--- src/rtl/wb_bus_ctrl.sv ---
`default_nettype none
// ============================================================================
//  Module      : wb_bus_ctrl
//  Description : Sequences bridge I/O requests onto the shared 8-bit
//                Wishbone peripheral bus (UART, timer). Decodes the target,
//                strobes it until ACK or timeout, and returns one Ready
//                pulse with read data or an error flag.
//  Revision    : 1.0 - initial release
// ============================================================================
module wb_bus_ctrl #(
  parameter int TIMEOUT = 16  // max STROBE cycles without ACK, 2..255
) (
  input  logic       PClk,
  input  logic       Reset,
  // requester side
  input  logic       Req,
  input  logic       RW,
  input  logic [4:0] Addr,
  input  logic [7:0] WData,
  output logic [7:0] RData,
  output logic       Ready,
  output logic       Err,
  // Wishbone side
  output logic [4:0] ADR_WB,
  output logic [7:0] DAT_WB,
  output logic       WE_WB,
  output logic       STB_UART,
  input  logic       ACK_UART,
  input  logic [7:0] DAT_UART,
  output logic       STB_TMR,
  input  logic       ACK_TMR,
  input  logic [7:0] DAT_TMR
);

  localparam logic [1:0] c_S_IDLE   = 2'd0;
  localparam logic [1:0] c_S_STROBE = 2'd1;
  localparam logic [1:0] c_S_DONE   = 2'd2;
  localparam logic [1:0] c_S_ERR    = 2'd3;

  // last STROBE cycle allowed before the transaction is abandoned
  localparam logic [7:0] c_TO_LAST = 8'(TIMEOUT - 1);

  logic [1:0] r_state;
  logic [7:0] r_cnt;
  logic       r_sel_tmr;   // 0 = UART selected, 1 = timer selected
  logic [7:0] r_rdata;

  logic       w_ack;
  logic [7:0] w_dat;

  // Only the selected device's ACK/data matter; the other slave is ignored.
  assign w_ack = r_sel_tmr ? ACK_TMR : ACK_UART;
  assign w_dat = r_sel_tmr ? DAT_TMR : DAT_UART;

  // Strobes and completion flags come straight from registered state.
  assign STB_UART = (r_state == c_S_STROBE) && !r_sel_tmr;
  assign STB_TMR  = (r_state == c_S_STROBE) &&  r_sel_tmr;
  assign Ready    = (r_state == c_S_DONE) || (r_state == c_S_ERR);
  assign Err      = (r_state == c_S_ERR);
  // Error completions report zero data; the capture register itself is kept.
  assign RData    = (r_state == c_S_ERR) ? 8'h00 : r_rdata;

  // Transaction sequencer: latch request, strobe, wait for ACK or timeout.
  always_ff @(posedge PClk) begin
    if (Reset) begin
      r_state   <= c_S_IDLE;
      r_cnt     <= 8'h00;
      r_sel_tmr <= 1'b0;
      r_rdata   <= 8'h00;
      ADR_WB    <= 5'h00;
      DAT_WB    <= 8'h00;
      WE_WB     <= 1'b0;
    end else begin
      case (r_state)
        c_S_IDLE: begin
          if (Req) begin
            ADR_WB    <= Addr;
            DAT_WB    <= WData;
            WE_WB     <= RW;
            r_sel_tmr <= Addr[3];
            r_cnt     <= 8'h00;
            // Addr[4] is byte address bit 6: upper half of the map is empty
            r_state   <= Addr[4] ? c_S_ERR : c_S_STROBE;
          end
        end
        c_S_STROBE: begin
          // ACK takes priority over a timeout expiring in the same cycle
          if (w_ack) begin
            if (!WE_WB) begin
              r_rdata <= w_dat;
            end
            r_state <= c_S_DONE;
          end else if (r_cnt == c_TO_LAST) begin
            r_state <= c_S_ERR;
          end else if (r_cnt != 8'hFF) begin
            r_cnt <= r_cnt + 8'h01;
          end
        end
        c_S_DONE: r_state <= c_S_IDLE;
        c_S_ERR:  r_state <= c_S_IDLE;
        default:  r_state <= c_S_IDLE;
      endcase
    end
  end

endmodule
`default_nettype wire

--- config.mk ---
export PLATFORM = asap7
export DESIGN_NAME = wb_bus_ctrl
export DESIGN_NICKNAME = d
export VERILOG_FILES = /design/src/rtl/wb_bus_ctrl.sv
export SDC_FILE = /design/constraint.sdc
export NUM_CORES = 1
export LEC_CHECK = 0
export ABC_AREA = 1
export BUFFER_PORTS_ARGS = -buffer_cell BUFx3_ASAP7_75t_R
export CAP_MARGIN = 20
export CORE_MARGIN = 0.5
export CORE_UTILIZATION = 35
export CORNER = TC
export DETAILED_ROUTE_END_ITERATION = 12
export HOLD_SLACK_MARGIN = 3.0
export PLACE_DENSITY = 0.63
export SYNTH_ARGS = -nofsm -noshare
export SYNTH_HDL_FRONTEND = slang
export SYNTH_SLANG_ARGS = --single-unit
--- constraint.sdc ---
# times in ps, capacitances in fF
create_clock -name PClk -period 259 [get_ports PClk]
set_input_delay 25.9 -clock PClk [delete_from_list [all_inputs] [get_ports PClk]]
set_output_delay 25.9 -clock PClk [all_outputs]
set_load 1 [all_outputs]
==> summary.txt, run 1 <==
Worst setup path
  • WP depth: 6
  • Crit path required time: 301 ps
  • Worst Path Arrival: 289 ps
  • Buffers and inverters on the worst path: 0
  • Cell family with most CP delay: simple AND/OR/NAND/NOR gates
  • CP peak stage delay: 74 ps
  • Startpoint Class: register
  • FF-to-FF path depth: 6
  • Crit-path cells: NOR2x2, NAND2x1, AOI21x1, AOI21x1, NOR2x1, NOR2x1
  • Crit. End Element: register
  • CP Max Fanout: 8
  • Critical-path top delay cell: DFFHQNx1
  • Crit Path Category: reg -> reg

STA
  • Minimum clock period: 246.6 ps
  • Share of the clock period used by the worst path after layout: 95.20%
  • Slew margin rel.: between 70% and 80%
  • Count of final setup violators: 0
  • Layout Skew: 5.262 ps
  • Setup TNS: 0 ps
  • Pin slew with the least headroom to its limit: 88.74 ps
  • Slew Viols, Final: 0
  • Peak Freq: 4056 MHz
  • Final hold violations: 0
  • RSZ-0062 raised after global routing: false

Synth
  • Most common cell in the netlist: DFFHQNx1
  • Synth Cell Area: about 26 sq um
  • Ys Warns: 1
  • Synth Instances: 216
  • Top cells by count, synth: 32 x DFFHQNx1, 31 x OA21x2, 27 x NOR2x1
  • Mapped Nets: 251
  • Synthesized area per cell: roughly 0.12 sq um
  • Synth Flop Type: DFFHQNx1
  • Top cell type's share of synthesized area: 35.60%
  • Asr flop ratio synth: 0%
  • Cell variety after synth: 22
  • #FFs+latches synth: 32
  • Sequential cell area fraction in the yosys report: 35.60%
  • Biggest area consumer among synthesized cells: DFFHQNx1
  • Synth area leaders: DFFHQNx1 36%, OA21x2 12%, NOR2x1 9.0%, AOI21x1 8.9%, OAI21x1 7.1%

Place
  • DPL Wire Length: 355 um
  • Placed Area: 32.76 sq um
  • Port bufs: 60
  • GPL Wtd Cong: 0.5233

Drt
  • Wire per inst: between 1 and 1.5 um
  • Pre-antenna DRT Iters: 2
  • M2 Wirelength: about 200 um
  • Residual DRC: 0
  • Drt total wl: 483 um
  • M4 Wirelength: approximately 45 um
  • Detailed Route Iter0 Violations: 26
  • Routed via count: 1994
  • Post-route ant nets: 0
  • Vias per cell: 5.539
  • DR WL M3: 215 um

Clock network
  • TritonCTS clock tree: done
  • Worst-skew pair later-pin latency: 52 ps
  • CTS Buf Count: 5
  • CTS clk-pin slew, worst paths: 32 ps
  • Clk sink count: 32
  • Max Root-Sink Buffers: 2
  • H-Tree Level Count: 2
  • Root Buffer: BUFx2

Finish
  • Nets: 332
  • Filler Cell Count: ~400
  • Inserted Diodes: 0
  • Util after Layout: 48.75%
  • Area delta synth->final: 33.65%
  • Register Area: 9.331 sq um
  • Share of cells above drive strength 1: 48.66%
  • Fin area: 35.04 sq um
  • Multi-input gate area: 14.39 sq um

Pwr
  • Clock power share: about 25%
  • Switch share: 29.97%
  • Combinational group share of total power: a little under a third
  • Part of the power in registers: roughly 45%
  • Pint: approximately 260 uW
  • Max IR drop VDD: 3.211 mV
  • Sw Pwr: 113.0 uW
  • Total Power: roughly 380 uW
  • Leak: approximately 0.032 uW
  • Cell Pwr Density: 10760 nW/um^2

Global route
  • First-pass GRT wire length: 828 um
  • Vias in the first global route: 1998
  • Gr usage total: 7.042%
  • Largest net degree at the start of global routing: 24
  • Grt total ovfl: 0

Outcome
  • Status: completed

Floorplanning
  • Die ar.: 93.20 sq um
  • I/O pin cnt: 61
  • Core area: 71.86 sq um
  • Horiz. Die Dim: about 9.7 um
  • Initial Util: 36.48%
  • Chip height: 9.654 um
  • Row cnt: 31

Hold path
  • Min-Delay Path Depth: 3
  • HP Class: in -> reg

Job
  • Max-Cap Viols: 0
## stage by stage
stage                     setup WS, ps  hold WS (ps)  std cells
after floorplan                  25.84         36.74        216
after global placement           11.28         45.44        333
after detailed placement         9.930         45.72        333
after CTS                        11.81         5.784        360
after global routing             1.847         3.525        360
final                            12.42         6.532        360
## state kept, by name (all words and copies together) (netlist names)
name / cells
ADR_WB: 5
WE_WB: 1
r_state: 2
r_rdata: 8
r_cnt: 8
DAT_WB: 8
## kinds of logic (layout without fill, tap and decap cells)
kind of cell           after synthesis  in the layout  synth area share, %
DFF                                 32             32                35.60
and+or+nand+nor                     68             68                23.47
AOI/OAI and AO/OA                   76             76                31.20
buffers and inverters               40            122                9.733
## path summary, 6_finish.rpt
kind	slack (ps)	from	to
setup reg to reg	12	r_cnt[0]	r_cnt[4]
setup / recovery	12	r_cnt[0]	r_cnt[4]
hold reg to reg	53	r_rdata[7]	r_rdata[7]
hold / removal	7	Addr[4]	ADR_WB[4]
## tightest hold or removal path: stages
cell and delay (ps):
BUFx3 14, OA21x2 22, OA21x2 15
## power by group through the flow
stage	Combinational, uW	Clock, uW	Sequential (uW)
after CTS	118	93.6	168
after floorplan	78.0	0	174
final	116	92.6	168
after global routing	122	98.0	169
after global placement	109	0	176
after detailed placement	109	0	176
## layout make-up
type,count,area share (%)
multi-input cells,144,41.07
repair buffers,85,21.06
inverters,29,4.037
well taps,62,5.160
clock buffers,7,1.831
flip-flops and latches,32,26.63
clock inverters,1,0.2081
## metal layers
metal	share of wire, %	GRT usage, %
M3	45	13.25
M6	0	0
M4	9.3	2.771
M2	42	15.94
M5	3.5	2.455
M7	0	0
## what timing repair did
item,4_1_cts,5_1_grt
resized for setup,2,0
setup buffers,3,0
hold endpoints to repair,18,0
hold buffers,16,0
endpoints found under the setup margin,11,0
## cell usage in the layout, fill, tap and decap left out, drive strengths merged
cell | Yosys | final
DFFHQN | 32 | 32
NAND2 | 16 | 16
AO21 | 8 | 8
OAI21 | 16 | 16
OA21 | 31 | 31
NOR2 | 29 | 29
OA211 | 1 | 1
NOR3 | 1 | 1
AND2 | 12 | 12
AOI21 | 20 | 20
OR3 | 2 | 2
AND3 | 8 | 8
INV | 29 | 30
BUF | 11 | 92
(Power assumes the default switching activity.)
==> run 2: changes to the inputs <==
==> config.mk (replaced) <==
export PLATFORM = asap7
export DESIGN_NAME = wb_bus_ctrl
export DESIGN_NICKNAME = d
export VERILOG_FILES = /design/src/rtl/wb_bus_ctrl.sv
export SDC_FILE = /design/constraint.sdc
export NUM_CORES = 1
export LEC_CHECK = 0
export ABC_AREA = 1
export CAP_MARGIN = 20
export CORE_MARGIN = 0.5
export CORE_UTILIZATION = 57
export CORNER = TC
export DETAILED_ROUTE_END_ITERATION = 12
export DONT_BUFFER_PORTS = 1
export HOLD_SLACK_MARGIN = 3.0
export PLACE_DENSITY = 0.79
export SYNTH_ARGS = -nofsm -noshare
export SYNTH_HDL_FRONTEND = slang
export SYNTH_SLANG_ARGS = --single-unit
==> run 2 against run 1 <==
Effect of this change: sequential share of layout area is 2.5 points higher; utilization up 25 points; via count is 0.25% higher; worst setup slack worse by 5.7 ps; cell count down 13%; register-to-register slack lost 6 ps; count of clock-buffer cells in the layout is the same; non-clock buffer count decreased by 31; first-iteration DRC count is 12% higher; critical endpoint is now r_rdata[5]; largest power group unchanged.
==> summary.txt, run 2 (same netlist as run 1, synthesis figures left out) <==
Global route
  • First-pass GRT wire length: 849 um (+2.5%)
  • Vias in the first global route: 2017 (+0.95%)
  • Gr usage total: 11.39% (+4.3 points)
  • Largest net degree at the start of global routing: 17 (-29%)
  • Grt total ovfl: 0 (unchanged)

STA
  • Share of the clock period used by the worst path after layout: 97.40% (+2.2 points)
  • Count of final setup violators: 0 (unchanged)
  • Layout Skew: 5.131 ps (-0.1313 ps)
  • Pin slew with the least headroom to its limit: 93.83 ps (+5.090 ps)
  • Final hold violations: 0 (unchanged)
  • Post-layout worst setup margin: 6.740 ps (-5.682 ps)
  • Peak Freq: 3964 MHz (-2.3%)
  • Slew margin rel.: 70.68% (-1.6 points)
  • Minimum clock period: 252.3 ps (+5.682 ps)
  • Slew Viols, Final: 0 (unchanged)

Drt
  • Post-route ant nets: 0 (unchanged)
  • Residual DRC: 0 (unchanged)
  • Pre-antenna DRT Iters: 4 (+2)
  • Highest Signal Layer: M5
  • M4 Wirelength: 58 um (+29%)
  • Detailed Route Iter0 Violations: 29 (+12%)
  • M2 Wirelength: 180 um (-12%)
  • Vias per cell: 6.346 (+15%)
  • Drt total wl: 531 um (+9.9%)
  • Routed via count: 1999 (+0.25%)
  • Wire per inst: 1.686 um (+26%)
  • DR WL M3: 268 um (+25%)

Place
  • Placement Setup Slack: 11.25 ps (+1.319 ps)
  • Port bufs: 0 (-100%)
  • GPL Wtd Cong: 0.5447 (+4.1%)
  • DPL Wire Length: 354.4 um (-0.17%)
  • Placed Area: 27.13 sq um (-17%)

Clock network
  • Max Root-Sink Buffers: 2 (unchanged)
  • Worst-skew pair later-pin latency: 54 ps (+2 ps)
  • H-Tree Level Count: 2 (unchanged)
  • Root Buffer: BUFx2
  • CTS Buf Count: 5 (unchanged)
  • TritonCTS clock tree: done
  • Clk sink count: 32 (unchanged)
  • CTS clk-pin slew, worst paths: 37 ps (+5 ps)

Worst setup path
  • CP Max Fanout: 16 (+8)
  • Crit Path Category: reg -> reg
  • Crit path required time: 297 ps (-4 ps)
  • Worst Path Arrival: 291 ps (+2 ps)
  • Crit. End Element: register
  • Startpoint Class: register
  • R2r setup slk: 7 ps (-6 ps)

Floorplanning
  • Chip height: 7.781 um (-19%)
  • I/O pin cnt: 61 (unchanged)
  • Row cnt: 24 (-23%)
  • Core area: 43.39 sq um (-40%)
  • Die ar.: 60.54 sq um (-35%)
  • Horiz. Die Dim: 7.781 um (-19%)
  • Initial Util: 60.42% (+24 points)

Finish
  • Register Area: 9.331 sq um (unchanged)
  • Multi-input gate area: 14.39 sq um (unchanged)
  • Commonest non-fill, non-tap cell in the layout: BUFx2
  • Most frequent cells in the layout: 51 x BUFx2, 32 x DFFHQNx1, 31 x OA21x2
  • Area delta synth->final: 22.02%
  • Inserted Diodes: 0 (unchanged)
  • Fin area: 31.99 sq um (-8.7%)
  • Share of cells above drive strength 1: 42.70% (-6.0 points)
  • Filler Cell Count: 201 (-50%)
  • Nets: 301 (-9.3%)
  • Largest regs: DAT_WB (8), r_cnt (8), r_rdata (8)

Pwr
  • Cell Pwr Density: 13340 nW/um^2 (+24%)
  • Clock power share: 36.8% (+12 points)
  • Leak: 0.02764 uW (-14%)
  • Max IR drop VDD: 2.993 mV (-6.8%)
  • Total Power: 426.8 uW (+13%)
  • Combinational group share of total power: 23.5% (-7.4 points)
  • Switch share: 28.14% (-1.8 points)
  • Sw Pwr: 120.1 uW (+6.3%)
  • Pint: 306.7 uW (+16%)
  • Part of the power in registers: 39.7% (-4.9 points)

Hold path
  • HP Class: in -> reg

Job
  • Max-Cap Viols: 0 (unchanged)

Outcome
  • Status: completed
==> run 2: changes by cell type in the layout (fill, tap and decap cells not counted), sizes merged <==
cell  change
BUF      -31
==> run 2: final timing paths <==
check	cells after the start	start	endpoint
max	7	r_state[1]	r_rdata[5]
min	3	WData[0]	DAT_WB[0]
max reg2reg	7	r_state[1]	r_rdata[5]
min reg2reg	1	r_rdata[3]	r_rdata[3]
==> run 2: power by group through the flow <==
stage	Combinational (uW)	Sequential, uW	Clock (uW)
finish	100	169	157
global route	104	170	162
CTS	95.6	170	157
detailed placement	81.2	176	0
global placement	79.6	176	0
floorplan	78.0	174	0
==> run 2: cell type report <==
class / count / area share [%]
Multi-Input combinational cell: 144 / 44.99
Sequential cell: 32 / 29.17
Timing Repair Buffer: 54 / 12.85
Inverter: 29 / 4.421
Tap cell: 48 / 4.376
Clock buffer: 7 / 3.874
Clock inverter: 1 / 0.3191
==> run 2: stage by stage <==
| step | setup TNS, ps | util, % | hold WS [ps] | instances |
|---|---|---|---|---|
| finish | 0 | 73.72 | 6.182 | 315 |
| global route | -0.1153 | 73.72 | 2.969 | 315 |
| CTS | 0 | 72.51 | 4.786 | 308 |
| detailed placement | 0 | 62.53 | 21.44 | 260 |
| global placement | 0 | 62.53 | 21.11 | 260 |
| floorplan | 0 | - | 36.74 | 216 |
==> run 2: worst max-delay path: stages (launching register included) <==
cell      delay [ps]
DFFHQNx1          80
INVx6             17
NOR2x2            21
INVx4             22
OR3x1             21
BUFx3             37
OAI21x1           18
AOI21x1           15
==> run 2: timing repair <==
action / in CTS / in global routing
endpoints found under the setup margin: 9 / 1
hold buffers: 40 / 6
gates resized for setup: 2 / 0
setup buffers: 0 / 1
endpoints found under the hold margin: 28 / 6
==> run 2: routing by layer <==
| metal | up-vias | GRT usage [%] |
|---|---|---|
| M1 | 795 | - |
| M2 | 1023 | 22.15 |
| M3 | 143 | 23.92 |
| M4 | 38 | 5.237 |
| M5 | 0 | 4.009 |
| M6 | 0 | 0 |
| M7 | - | 0 |
